--- config.mk ---
export PLATFORM = asap7
export DESIGN_NAME = glitch_sequencer_flat
export DESIGN_NICKNAME = d
export VERILOG_FILES = /design/src/rtl/glitch_sequencer_if.sv /design/src/rtl/glitch_sequencer.sv /design/src/flat_wrapper.sv
export SDC_FILE = /design/constraint.sdc
export NUM_CORES = 1
export LEC_CHECK = 0
export CORE_AREA = 2 2 20.2 38.5
export CORNER = TC
export CTS_CLUSTER_DIAMETER = 30
export CTS_CLUSTER_SIZE = 40
export DETAILED_ROUTE_END_ITERATION = 8
export DIE_AREA = 0 0 22.2 40.5
export DONT_BUFFER_PORTS = 1
export PLACE_DENSITY = 0.53
export SLEW_MARGIN = 20
export SYNTH_ARGS = -nofsm -noshare
export SYNTH_HDL_FRONTEND = slang
export SYNTH_SLANG_ARGS = --single-unit
--- constraint.sdc ---
# times in ps, capacitances in fF
create_clock -name clk_in -period 776 [get_ports clk_in]
set_input_delay 116.4 -clock clk_in [delete_from_list [all_inputs] [get_ports clk_in]]
set_output_delay 116.4 -clock clk_in [all_outputs]
set_load 2 [all_outputs]
--- src/rtl/glitch_sequencer_if.sv ---
// rtl/glitch_sequencer_if.sv - control, configuration and glitch-core drive bundle
interface glitch_sequencer_if #(
  parameter int CNT_W = 32,
  parameter int REP_W = 8
);
  logic             arm;
  logic             abort;
  logic             trigger;
  logic [7:0]       cfg_mode;
  logic [CNT_W-1:0] cfg_delay;
  logic [CNT_W-1:0] cfg_width;
  logic [CNT_W-1:0] cfg_gap;
  logic [REP_W-1:0] cfg_repeat;
  logic             glitch_en;
  logic [7:0]       glitch_mode;
  logic             busy;
  logic             done;
  logic [REP_W-1:0] pulse_cnt;

  modport master (
    output arm, abort, trigger, cfg_mode, cfg_delay, cfg_width, cfg_gap, cfg_repeat,
    input  glitch_en, glitch_mode, busy, done, pulse_cnt
  );

  modport slave (
    input  arm, abort, trigger, cfg_mode, cfg_delay, cfg_width, cfg_gap, cfg_repeat,
    output glitch_en, glitch_mode, busy, done, pulse_cnt
  );
endinterface

--- src/rtl/glitch_sequencer.sv ---
// rtl/glitch_sequencer.sv - trigger-to-pulse-train timing controller for the glitch core
module glitch_sequencer #(
  parameter int CNT_W = 32,
  parameter int REP_W = 8
) (
  input logic               clk_in,
  input logic               rst,
  glitch_sequencer_if.slave bus
);

  localparam logic [CNT_W-1:0] CNT_ONE = {{(CNT_W-1){1'b0}}, 1'b1};
  localparam logic [REP_W-1:0] REP_ONE = {{(REP_W-1){1'b0}}, 1'b1};

  typedef enum logic [2:0] {
    ST_IDLE,
    ST_ARMED,
    ST_DELAY,
    ST_PULSE,
    ST_GAP
  } state_t;

  state_t           state_q, state_d;
  logic             s1_q, s2_q, s3_q;
  logic             trig_edge;
  logic [CNT_W-1:0] cnt_q, cnt_d;
  logic [CNT_W-1:0] delay_q, delay_d;
  logic [CNT_W-1:0] width_q, width_d;
  logic [CNT_W-1:0] gap_q, gap_d;
  logic [REP_W-1:0] rem_q, rem_d;
  logic [REP_W-1:0] pcnt_q, pcnt_d;
  logic [7:0]       mode_q, mode_d;
  logic [7:0]       gmode_q, gmode_d;
  logic             en_q, en_d;
  logic             busy_q, busy_d;
  logic             done_q, done_d;
  logic             start_pulse;

  // The trigger is asynchronous: two sync stages plus one history stage for edge detection.
  always_ff @(posedge clk_in or posedge rst) begin
    if (rst) begin
      s1_q <= 1'b0;
      s2_q <= 1'b0;
      s3_q <= 1'b0;
    end else begin
      s1_q <= bus.trigger;
      s2_q <= s1_q;
      s3_q <= s2_q;
    end
  end

  assign trig_edge = s2_q & ~s3_q;

  // State, counters, shadow configuration and registered outputs.
  always_ff @(posedge clk_in or posedge rst) begin
    if (rst) begin
      state_q <= ST_IDLE;
      cnt_q   <= '0;
      delay_q <= '0;
      width_q <= '0;
      gap_q   <= '0;
      rem_q   <= '0;
      pcnt_q  <= '0;
      mode_q  <= '0;
      gmode_q <= '0;
      en_q    <= 1'b0;
      busy_q  <= 1'b0;
      done_q  <= 1'b0;
    end else begin
      state_q <= state_d;
      cnt_q   <= cnt_d;
      delay_q <= delay_d;
      width_q <= width_d;
      gap_q   <= gap_d;
      rem_q   <= rem_d;
      pcnt_q  <= pcnt_d;
      mode_q  <= mode_d;
      gmode_q <= gmode_d;
      en_q    <= en_d;
      busy_q  <= busy_d;
      done_q  <= done_d;
    end
  end

  // Next-state logic; every output is computed from the next state so nothing toggles combinationally.
  always_comb begin
    state_d     = state_q;
    cnt_d       = cnt_q;
    delay_d     = delay_q;
    width_d     = width_q;
    gap_d       = gap_q;
    rem_d       = rem_q;
    pcnt_d      = pcnt_q;
    mode_d      = mode_q;
    en_d        = en_q;
    done_d      = 1'b0;
    start_pulse = 1'b0;

    case (state_q)
      ST_IDLE: begin
        if (bus.arm && !bus.abort) begin
          state_d = ST_ARMED;
          pcnt_d  = '0;
          mode_d  = bus.cfg_mode;
          delay_d = bus.cfg_delay;
          width_d = (bus.cfg_width == '0) ? CNT_ONE : bus.cfg_width;
          gap_d   = bus.cfg_gap;
          rem_d   = (bus.cfg_repeat == '0) ? REP_ONE : bus.cfg_repeat;
        end
      end
      ST_ARMED: begin
        if (trig_edge) begin
          if (delay_q == '0) begin
            start_pulse = 1'b1;
          end else begin
            state_d = ST_DELAY;
            cnt_d   = delay_q - CNT_ONE;
          end
        end
      end
      ST_DELAY: begin
        if (cnt_q == '0) start_pulse = 1'b1;
        else             cnt_d = cnt_q - CNT_ONE;
      end
      ST_PULSE: begin
        if (cnt_q == '0) begin
          if (rem_q == '0) begin
            state_d = ST_IDLE;
            en_d    = 1'b0;
            done_d  = 1'b1;
          end else if (gap_q == '0) begin
            // Back-to-back pulses merge into one continuous enable window.
            start_pulse = 1'b1;
          end else begin
            state_d = ST_GAP;
            cnt_d   = gap_q - CNT_ONE;
            en_d    = 1'b0;
          end
        end else begin
          cnt_d = cnt_q - CNT_ONE;
        end
      end
      ST_GAP: begin
        if (cnt_q == '0) start_pulse = 1'b1;
        else             cnt_d = cnt_q - CNT_ONE;
      end
      default: begin
        state_d = ST_IDLE;
        en_d    = 1'b0;
      end
    endcase

    // Shared entry actions for every way into PULSE; remaining is always >= 1 here.
    if (start_pulse) begin
      state_d = ST_PULSE;
      en_d    = 1'b1;
      cnt_d   = width_q - CNT_ONE;
      pcnt_d  = pcnt_q + REP_ONE;
      rem_d   = rem_q - REP_ONE;
    end

    // Abort wins over everything, but the pulse count of the cut-short sequence is kept.
    if (bus.abort) begin
      state_d = ST_IDLE;
      en_d    = 1'b0;
      done_d  = 1'b0;
      cnt_d   = cnt_q;
      delay_d = delay_q;
      width_d = width_q;
      gap_d   = gap_q;
      rem_d   = rem_q;
      pcnt_d  = pcnt_q;
      mode_d  = mode_q;
    end

    busy_d  = (state_d != ST_IDLE);
    gmode_d = busy_d ? mode_d : 8'h00;
  end

  assign bus.glitch_en   = en_q;
  assign bus.glitch_mode = gmode_q;
  assign bus.busy        = busy_q;
  assign bus.done        = done_q;
  assign bus.pulse_cnt   = pcnt_q;

endmodule

--- src/flat_wrapper.sv ---
// flat-port wrapper written by rule: the top's interface ports become plain ports
module glitch_sequencer_flat 
#(
  parameter int CNT_W = 32,
  parameter int REP_W = 8
)
  (clk_in, rst, bus_arm, bus_abort, bus_trigger, bus_cfg_mode, bus_cfg_delay, bus_cfg_width, bus_cfg_gap, bus_cfg_repeat, bus_glitch_en, bus_glitch_mode, bus_busy, bus_done, bus_pulse_cnt);
  glitch_sequencer_if #(.CNT_W(CNT_W), .REP_W(REP_W)) bus_i ();
  input logic clk_in;
  input logic rst;
  input wire logic [$bits(bus_i.arm)-1:0] bus_arm;
  input wire logic [$bits(bus_i.abort)-1:0] bus_abort;
  input wire logic [$bits(bus_i.trigger)-1:0] bus_trigger;
  input wire logic [$bits(bus_i.cfg_mode)-1:0] bus_cfg_mode;
  input wire logic [$bits(bus_i.cfg_delay)-1:0] bus_cfg_delay;
  input wire logic [$bits(bus_i.cfg_width)-1:0] bus_cfg_width;
  input wire logic [$bits(bus_i.cfg_gap)-1:0] bus_cfg_gap;
  input wire logic [$bits(bus_i.cfg_repeat)-1:0] bus_cfg_repeat;
  output wire logic [$bits(bus_i.glitch_en)-1:0] bus_glitch_en;
  output wire logic [$bits(bus_i.glitch_mode)-1:0] bus_glitch_mode;
  output wire logic [$bits(bus_i.busy)-1:0] bus_busy;
  output wire logic [$bits(bus_i.done)-1:0] bus_done;
  output wire logic [$bits(bus_i.pulse_cnt)-1:0] bus_pulse_cnt;
  assign bus_i.arm = bus_arm;
  assign bus_i.abort = bus_abort;
  assign bus_i.trigger = bus_trigger;
  assign bus_i.cfg_mode = bus_cfg_mode;
  assign bus_i.cfg_delay = bus_cfg_delay;
  assign bus_i.cfg_width = bus_cfg_width;
  assign bus_i.cfg_gap = bus_cfg_gap;
  assign bus_i.cfg_repeat = bus_cfg_repeat;
  assign bus_glitch_en = bus_i.glitch_en;
  assign bus_glitch_mode = bus_i.glitch_mode;
  assign bus_busy = bus_i.busy;
  assign bus_done = bus_i.done;
  assign bus_pulse_cnt = bus_i.pulse_cnt;
  glitch_sequencer #(.CNT_W(CNT_W), .REP_W(REP_W)) u_core (.clk_in(clk_in), .rst(rst), .bus(bus_i));
endmodule
# --- Yosys cells after proc, flatten, opt, wreduce, memory -nomap -nowiden ---
# Index checks and enable logic that the tools add are counted.
# W data, S select, Z words.
op_classes:
  addsub: 6
  mul: 0
  n_div: 0
  order_cmp: 0
  eq_ne: 12
  shift: 0
  muxes: 46
  bitwise_logic: 3
  n_reduce_logical: 19
ops:
  columns: ["cell", "n"]
  rows:
  - ["$mux W32", 8]
  - ["$logic_not A32 Y1", 4]
  - ["$sub A32 B1 Y32 const B", 4]
  - ["$pmux W32 S3", 1]
  - ["$mux W8", 11]
  - ["$mux W3", 8]
  - ["$logic_not A8 Y1", 2]
  - ["$mux W1", 15]
  - ["$pmux W3 S4", 1]
  - ["$reduce_and A3 Y1", 3]
  - ["$add A8 B1 Y8 const B", 1]
  - ["$ne A4 B3 Y1 const B", 2]
  - ["$sub A8 B1 Y8 const B", 1]
  - ["$reduce_and A7 Y1", 1]
  - ["$eq A3 B2 Y1 const B", 2]
  - ["$ne A3 B1 Y1 const B", 2]
  - ["$ne A3 B2 Y1 const B", 2]
  - ["$ne A5 B3 Y1 const B", 1]
  - ["$ne A4 B2 Y1 const B", 1]
  - ["$reduce_bool A2 Y1", 2]
  - ["$reduce_bool A4 Y1", 1]
  - ["$reduce_or A4 Y1", 1]
  - ["$eq A3 B1 Y1 const B", 1]
  - ["$eq A3 B3 Y1 const B", 1]
  - ["9 further kinds", 10]
word_totals:
  reg_bits: 169
  latchBits: 0
  ramBits: 0
  romBits: 0
  out_inout_bits: 19
  word_cells: 101
  memories: 0

# --- Depth between registers and ports, before layout ---
# Gate-level depths: netlist of run 1.
depth:
  depth_word: 9
  ltp_mapped: 11

# --- Worst setup path after synthesis of run 1 ---
# OpenSTA, ideal clock, no wires.
synth_timing:
  path_type: "register to register"
  from: "reg u_core.delay_q[11]"
  to: "reg u_core.cnt_q[26]"
  setup_ps: 27.9
  t_arrival_ps: 358.9
  path_slack_ps: 389.2
  path_stages_with_launch: 9
  n_path_buf: 1
  path_cell_list: "DFFASRHQNx1 AND4x2 AND5x2 AND4x1 AO221x2 AO21x2 NAND2x1 BUFx3 AOI22x1"
synth_between:
  elab_chain_len: 6
  word_cells_on_any_way: 16
  cone_classes: "add/sub (1); eq/ne (5); mux (7); reduce/logical (3)"
synth_rtl:
  columns: ["element", "line_no", "source"]
  rows:
  - ["start: declaration", "glitch_sequencer.sv:26", "logic [CNT_W-1:0] delay_q, delay_d;"]
  - ["start signal: assignment", "glitch_sequencer.sv:71", "delay_q <= delay_d;"]
  - ["branches (longest 6 deep; another with $sub A32 B1 Y32)", null, null]
  - ["end signal: assignment", "glitch_sequencer.sv:70", "cnt_q <= cnt_d;"]
  - ["end: declaration", "glitch_sequencer.sv:25", "logic [CNT_W-1:0] cnt_q, cnt_d;"]
# Parallel ways; which one is timed is not known. The select of a mux whose other input is x is not followed.
# A chain may end at the register's enable or synchronous reset.

# --- Final worst setup path of run 1 ---
layout_timing:
  from: "reg u_core.state_q[1]"
  to: "reg u_core.cnt_q[7]"
layout_between:
  elab_chain_len: 5
  word_cells_on_any_way: 15
  cone_classes: "eq/ne (9); mux (3); reduce/logical (3)"
layout_rtl:
  columns: ["element", "line_no", "source"]
  rows:
  - ["start: declaration", "glitch_sequencer.sv:22", "state_t state_q, state_d;"]
  - ["start signal: assignment", "glitch_sequencer.sv:69", "state_q <= state_d;"]
  - ["$eq A3 B2 Y1 or $eq A3 B3 Y1 (tied branches)", "glitch_sequencer.sv:98", "case (state_q)"]
  - ["$reduce_or A2 Y1 (no line)", null, null]
  - ["$pmux W1 S3", "glitch_sequencer.sv:98", null]
  - ["$ne A4 B3 Y1 (no line) (tied with other cells)", null, null]
  - ["$reduce_and A7 Y1 (no line)", null, null]
# Several ways; a longest one is shown, not always the timed one.

==> results.toml, run 1 <==
[global_route]
overflow = 0
grt_pass1_wl_um = 6980
grt_usage = 0.0655
grt_max_degree = 133
grt_pass1_vias = 10500

[cts]
root_buffer = "BUFx8"
clk_path_buf_depth = 2
clock_latency_ps = 92
clk_pin_slew_ps = 15
cts_buffers = 17
post-cts-setup-buffers = 0
cts_max_level = 4
clock_sinks = 169
postCtsResizedCells = 0
cts_tree = "built"
ctsHoldBuffers = 0

[sta]
setup_violations = 0
fin_worst_skew_ps = 19.0
timing.final.ws_setup_ps = 187
finalCritPeriodShare = 0.759
min_period_ps = 589
worst_pin_slew_ps = 243
rsz0062_at_grt = "false"
slew_violations = 0
max_clock_freq_mhz = 1700
tns_ps = 0
finalHoldViolations = 0
worst_slew_margin_rel = 0.240

[floorplan]
die_h_um = 40.5
design.core.area_um2 = 656
io_pins = 136
rows = 134
start_util = 0.250
fp.dieW_um = 22.2
fp.dieArea_um2 = 899

[power]
power_frac_comb = 0.272
vdd_drop_max_uv = 2120
power.switching_mw = 0.335
switching_share = 0.348
p_per_area_nw_per_um2 = 5280
power_frac_seq = 0.417
pwr-share-clk = 0.311
p_int_mw = 0.629
power_mw = 0.965
power.leakage_nw = 125

[final_layout]
syn_to_final_growth_pct = 11.5
diodes = 0
finalInstanceArea_um2 = 183
fin_util = 0.278
drive_gt1_frac = 0.295
nNetsFinal = 1356

[worst_setup_path]
start_kind = "register"
worstPathCellList = "INVx1 -> AND3x1 -> AND4x1 -> AO221x2 -> AO21x2 -> NAND2x1 -> BUFx6f -> OAI22x1"
r2r_cells = 8
worstSetupPathType = "reg -> reg"
cpMaxStageDelayCell = "DFFASRHQNx1"
endpoint_kind = "register"
cp.required_ps = 832
slowest_delay_ps = 115
timing.rr.start = "u_core.state_q[1]"
critPathArrivalTime_ps = 645
r2r_end = "u_core.cnt_q[7]"
critPathMaxFanout = 28
worst-r2r-setup-slack_ps = 187

[drt]
wl_um = 4950
num_vias = 11600
route.detailed.drc = 0
drt_first_pass_iters = 6
wl_per_cell_um = 3.26
antenna_left = 0
drt_iter0_markers = 332
via_per_inst = 7.67

[flow_run]
drv_cap = 0

[logic_synthesis]
ys_seq_area_frac = 0.391
syn_inst = 1111
syn_area_per_cell_um2 = 0.147
synth_cell_types = 41
synth_area_um2 = 164
synth_ff_type = "DFFASRHQNx1"
ys_ff_latch = 169
synth_warnings = 1
synthArstFlopShare = 1.00

[placed_design]
gp_congestion = 0.641
dp_slack_ps = 204
port_buffers = 0
dp_hpwl_um = 3860
place_area_um2 = 175

[hold_path]
hold_class = "in -> async"

[outcome]
run_status = "completed"
sequential cells by signal, summed over array words and instances, names as in the netlist:
name                    cells
u_core.s3_q                 1
u_core.bus.glitch_mode      8
u_core.mode_q               8
u_core.bus.glitch_en        1
u_core.delay_q             32
u_core.gap_q               32
u_core.bus.busy             1
u_core.rem_q                8
u_core.bus.pulse_cnt        8
u_core.s1_q                 1
u_core.cnt_q               32
u_core.s2_q                 1
u_core.state_q              3
u_core.bus.done             1
u_core.width_q             32
cells by family (layout without fill, tap and decap cells):
logic type | count (synthesis) | count (layout) | synth area share
compound gates | 324 | 324 | 0.230
xor+xnor | 95 | 95 | 0.0931
fa+ha+maj | 1 | 1 | 0.000801
buf+inv | 111 | 83 | 0.0447
flops | 169 | 169 | 0.391
other cells | 1 | 169 | 0.000267
simple gates | 410 | 410 | 0.240
cells in the mapped netlist (22+ instances only):
cell type | count | area, um^2
OAI22x1 | 22 | 3.21
DFFASRHQNx1 | 169 | 64.1
OAI21x1 | 23 | 2.68
AOI21x1 | 31 | 3.62
AND2x2 | 50 | 4.37
AO21x1 | 34 | 2.97
OA211x2 | 26 | 3.03
AND3x1 | 80 | 7.00
BUFx2 | 58 | 4.23
AND5x1 | 29 | 3.38
OA21x2 | 126 | 12.9
XNOR2x2 | 69 | 11.1
AND4x1 | 56 | 5.72
NAND2x1 | 127 | 11.1
XOR2x2 | 25 | 4.01
INVx1 | 42 | 1.84
metal layers:
layer	part of all wire	track usage	vias up	wire length [um]
M1	-	-	4118	-
M2	0.30	0.113	6781	1480
M3	0.55	0.147	617	2720
M4	0.087	0.0244	129	429
M5	0.060	0.0317	2	296
M6	0	0.0000694	2	0
M7	0.0026	0.00140	-	13
worst max-delay path, delay by kind of cell (launching register included):
kind                   cells  cell delay, ps
and+or+nand+nor            3             160
DFF                        1             115
buffers and inverters      2              78
AOI/OAI and AO/OA          3             183
metrics by stage:
step,cells,hold slack [ps]
after floorplan,1279,46.6
after global routing,1519,15.6
after global placement,1487,50.2
final,1519,18.6
after CTS,1518,16.2
after detailed placement,1487,48.5
power by group through the flow:
stage | clock network (mW) | registers (mW) | logic, mW
4_1_cts | 0.305 | 0.402 | 0.262
3_3_place_gp | 0 | 0.405 | 0.260
6_report | 0.300 | 0.402 | 0.263
5_1_grt | 0.313 | 0.407 | 0.273
3_5_place_dp | 0 | 0.406 | 0.261
2_1_floorplan | 0 | 0.383 | 0.235
cell usage in the layout, fill, tap and decap left out, types with 26 or more instances in the layout:
master,count
NAND2x1,127
AND2x2,50
AND3x1,80
DFFASRHQNx1,169
AND4x1,56
TIEHIx1,169
AOI21x1,31
OA21x2,126
AO21x1,34
XNOR2x2,69
AND5x1,29
INVx1,41
OA211x2,26
worst max path at each step:
stage                       from                to  slack (ps)  cells past startpoint
5_1_grt        u_core.state_q[1]   u_core.cnt_q[7]         176                      8
3_5_place_dp   u_core.state_q[1]  u_core.cnt_q[25]         204                      8
4_1_cts        u_core.state_q[1]  u_core.cnt_q[25]         203                      8
2_1_floorplan                rst   u_core.bus.busy         199                      1
3_3_place_gp   u_core.state_q[1]  u_core.cnt_q[25]         213                      8
6_report       u_core.state_q[1]   u_core.cnt_q[7]         187                      8
area by class of cell:
type                            count  area, um^2
Fill cell                        2882         474
Multi-Input combinational cell    830        92.4
Sequential cell                   169        64.1
Tap cell                          268        7.81
Tie cell                          169        7.39
Clock buffer                       22        6.27
Inverter                           42        1.88
Timing Repair Buffer               10        1.52
Clock inverter                      9        1.37
Power figures use the tool's default switching activity.
==> run 2, diff against run 1 <==
- PLACE_DENSITY: 0.53 -> 0.54
- clock period: 776 -> 511 ps (I/O delays scaled with it)
==> run 2 against run 1 <==
Against the previous run: clock power up 51%; via count is 4.8% higher; first-iteration DRC count shrank 21%; combinational power up 65%; total power increased by 53%; critical path type unchanged; largest power group unchanged.
==> results.toml, run 2 (synthesis gave the netlist of run 1 again) <==
[global_route]
grt_usage = 0.0665
overflow = 0
grt_max_degree = 83
grt_pass1_vias = 11000
grt_pass1_wl_um = 7170

[power]
p_per_area_nw_per_um2 = 7700
vdd_drop_max_uv = 3720
power_mw = 1.48
power.leakage_nw = 135

[floorplan]
start_util = 0.250
fp.dieArea_um2 = 899
io_pins = 136
die_h_um = 40.5
design.core.area_um2 = 656
rows = 134
fp.dieW_um = 22.2

[drt]
via_per_inst = 7.42
route.m3.wl_um = 2690
wl_m4_um = 365
wl_um = 5010
wl_per_cell_um = 3.05
route.detailed.drc = 0
antenna_left = 0
num_vias = 12200
drt_iter0_markers = 261
drt_first_pass_iters = 4
maxUsedRoutingLayer = "M7"
wl_m2_um = 1560

[cts]
clock_sinks = 169
cts_tree = "built"
cts_max_level = 4
cts_buffers = 17
clk_pin_slew_ps = 14
post-cts-setup-buffers = 0
root_buffer = "BUFx8"
clk_path_buf_depth = 2
clock_latency_ps = 90

[sta]
finalCritPeriodShare = 0.958
rsz0062_at_grt = "false"
max_clock_freq_mhz = 2040
fin_hold_ws_ps = 5.31
tns_ps = 0
setup_violations = 0
finalHoldViolations = 0
min_period_ps = 490
worst_pin_slew_ps = 228
slew_violations = 0
fin_worst_skew_ps = 14.8
worst_slew_margin_rel = 0.288

[final_layout]
fin_util = 0.293
num-fill-cells = 2982
final_cells = 1646
multi_input_area_um2 = 92.4
diodes = 0
drive_gt1_frac = 0.360
register_area_um2 = 64.1
syn_to_final_growth_pct = 17.4
nNetsFinal = 1482
mostFrequentLayoutCells = "169 x DFFASRHQNx1, 169 x TIEHIx1, 127 x NAND2x1"

[placed_design]
port_buffers = 0
gp_congestion = 0.622
dp_hpwl_um = 3980
placed_cells = 1509

[worst_setup_path]
timing.rr.start = "u_core.delay_q[11]"
r2r_cells = 8
cp_num_buf_inv = 1
cpMaxStageDelayCell = "DFFASRHQNx1"
worstSetupPathType = "reg -> reg"
worst-r2r-setup-slack_ps = 21
worstPathCellList = "AND4x2 -> AND5x2 -> AND4x1 -> AO221x2 -> AO21x2 -> NAND2x1 -> BUFx3 -> OAI22x1"
critPathArrivalTime_ps = 548
r2r_end = "u_core.cnt_q[7]"
start_kind = "register"
cp.required_ps = 569
slowest_delay_ps = 73
critPathMaxFanout = 22
endpoint_kind = "register"
crit_family = "simple AND/OR/NAND/NOR gates"

[outcome]
run_status = "completed"

[hold_path]
hold_class = "in -> reg"
worstHoldPathCells = 1
min_from = "bus_cfg_repeat[7]"
whs_endpoint = "u_core.rem_q[7]"

[flow_run]
drv_cap = 0
==> run 2: cell count changes in the layout (fill, tap and decap cells not counted), sizes merged <==
cell     change
CKINVDC      +2
BUF        +124
INV          +1
==> run 2: how the worst max path moves through the flow <==
stage | startpoint | to | slack, ps | cells after the start
2_1_floorplan | u_core.delay_q[11] | u_core.cnt_q[26] | 124 | 8
3_3_place_gp | u_core.delay_q[11] | u_core.cnt_q[7] | 48 | 8
3_5_place_dp | u_core.delay_q[11] | u_core.cnt_q[7] | 45 | 8
4_1_cts | u_core.delay_q[11] | u_core.cnt_q[7] | 34 | 8
5_1_grt | u_core.delay_q[11] | u_core.cnt_q[7] | 16 | 8
6_report | u_core.delay_q[11] | u_core.cnt_q[7] | 21 | 8
==> run 2: through the flow <==
step	worst slack, ps	cell area [um^2]
6_report	21.3	192
5_1_grt	16.1	192
4_1_cts	34.5	192
3_5_place_dp	45.0	177
3_3_place_gp	48.4	177
2_1_floorplan	124	171
==> run 2: final cells by class <==
type / count / area share
multi-input cells: 830 / 0.480
flip-flops and latches: 169 / 0.333
repair buffers: 136 / 0.0560
well taps: 268 / 0.0406
tie cells: 169 / 0.0384
clock buffers: 20 / 0.0308
clock inverters: 12 / 0.0109
inverters: 42 / 0.00986
==> run 2: report_power, final <==
group	leakage, nW	internal, mW	switching (mW)	total [mW]
clock network	10.9	0.261	0.190	0.452
registers	30.7	0.465	0.130	0.595
logic	93.2	0.237	0.196	0.434
==> run 2: routing by layer <==
layer,track usage,up-vias
M1,-,4372
M2,0.118,6989
M3,0.147,701
M4,0.0194,141
M5,0.0359,2
M6,0,2
M7,0.00183,-
==> run 2: repair_timing <==
item,CTS,global route
hold buffers,105,0
gates resized for setup,0,0
hold endpoints to repair,137,0
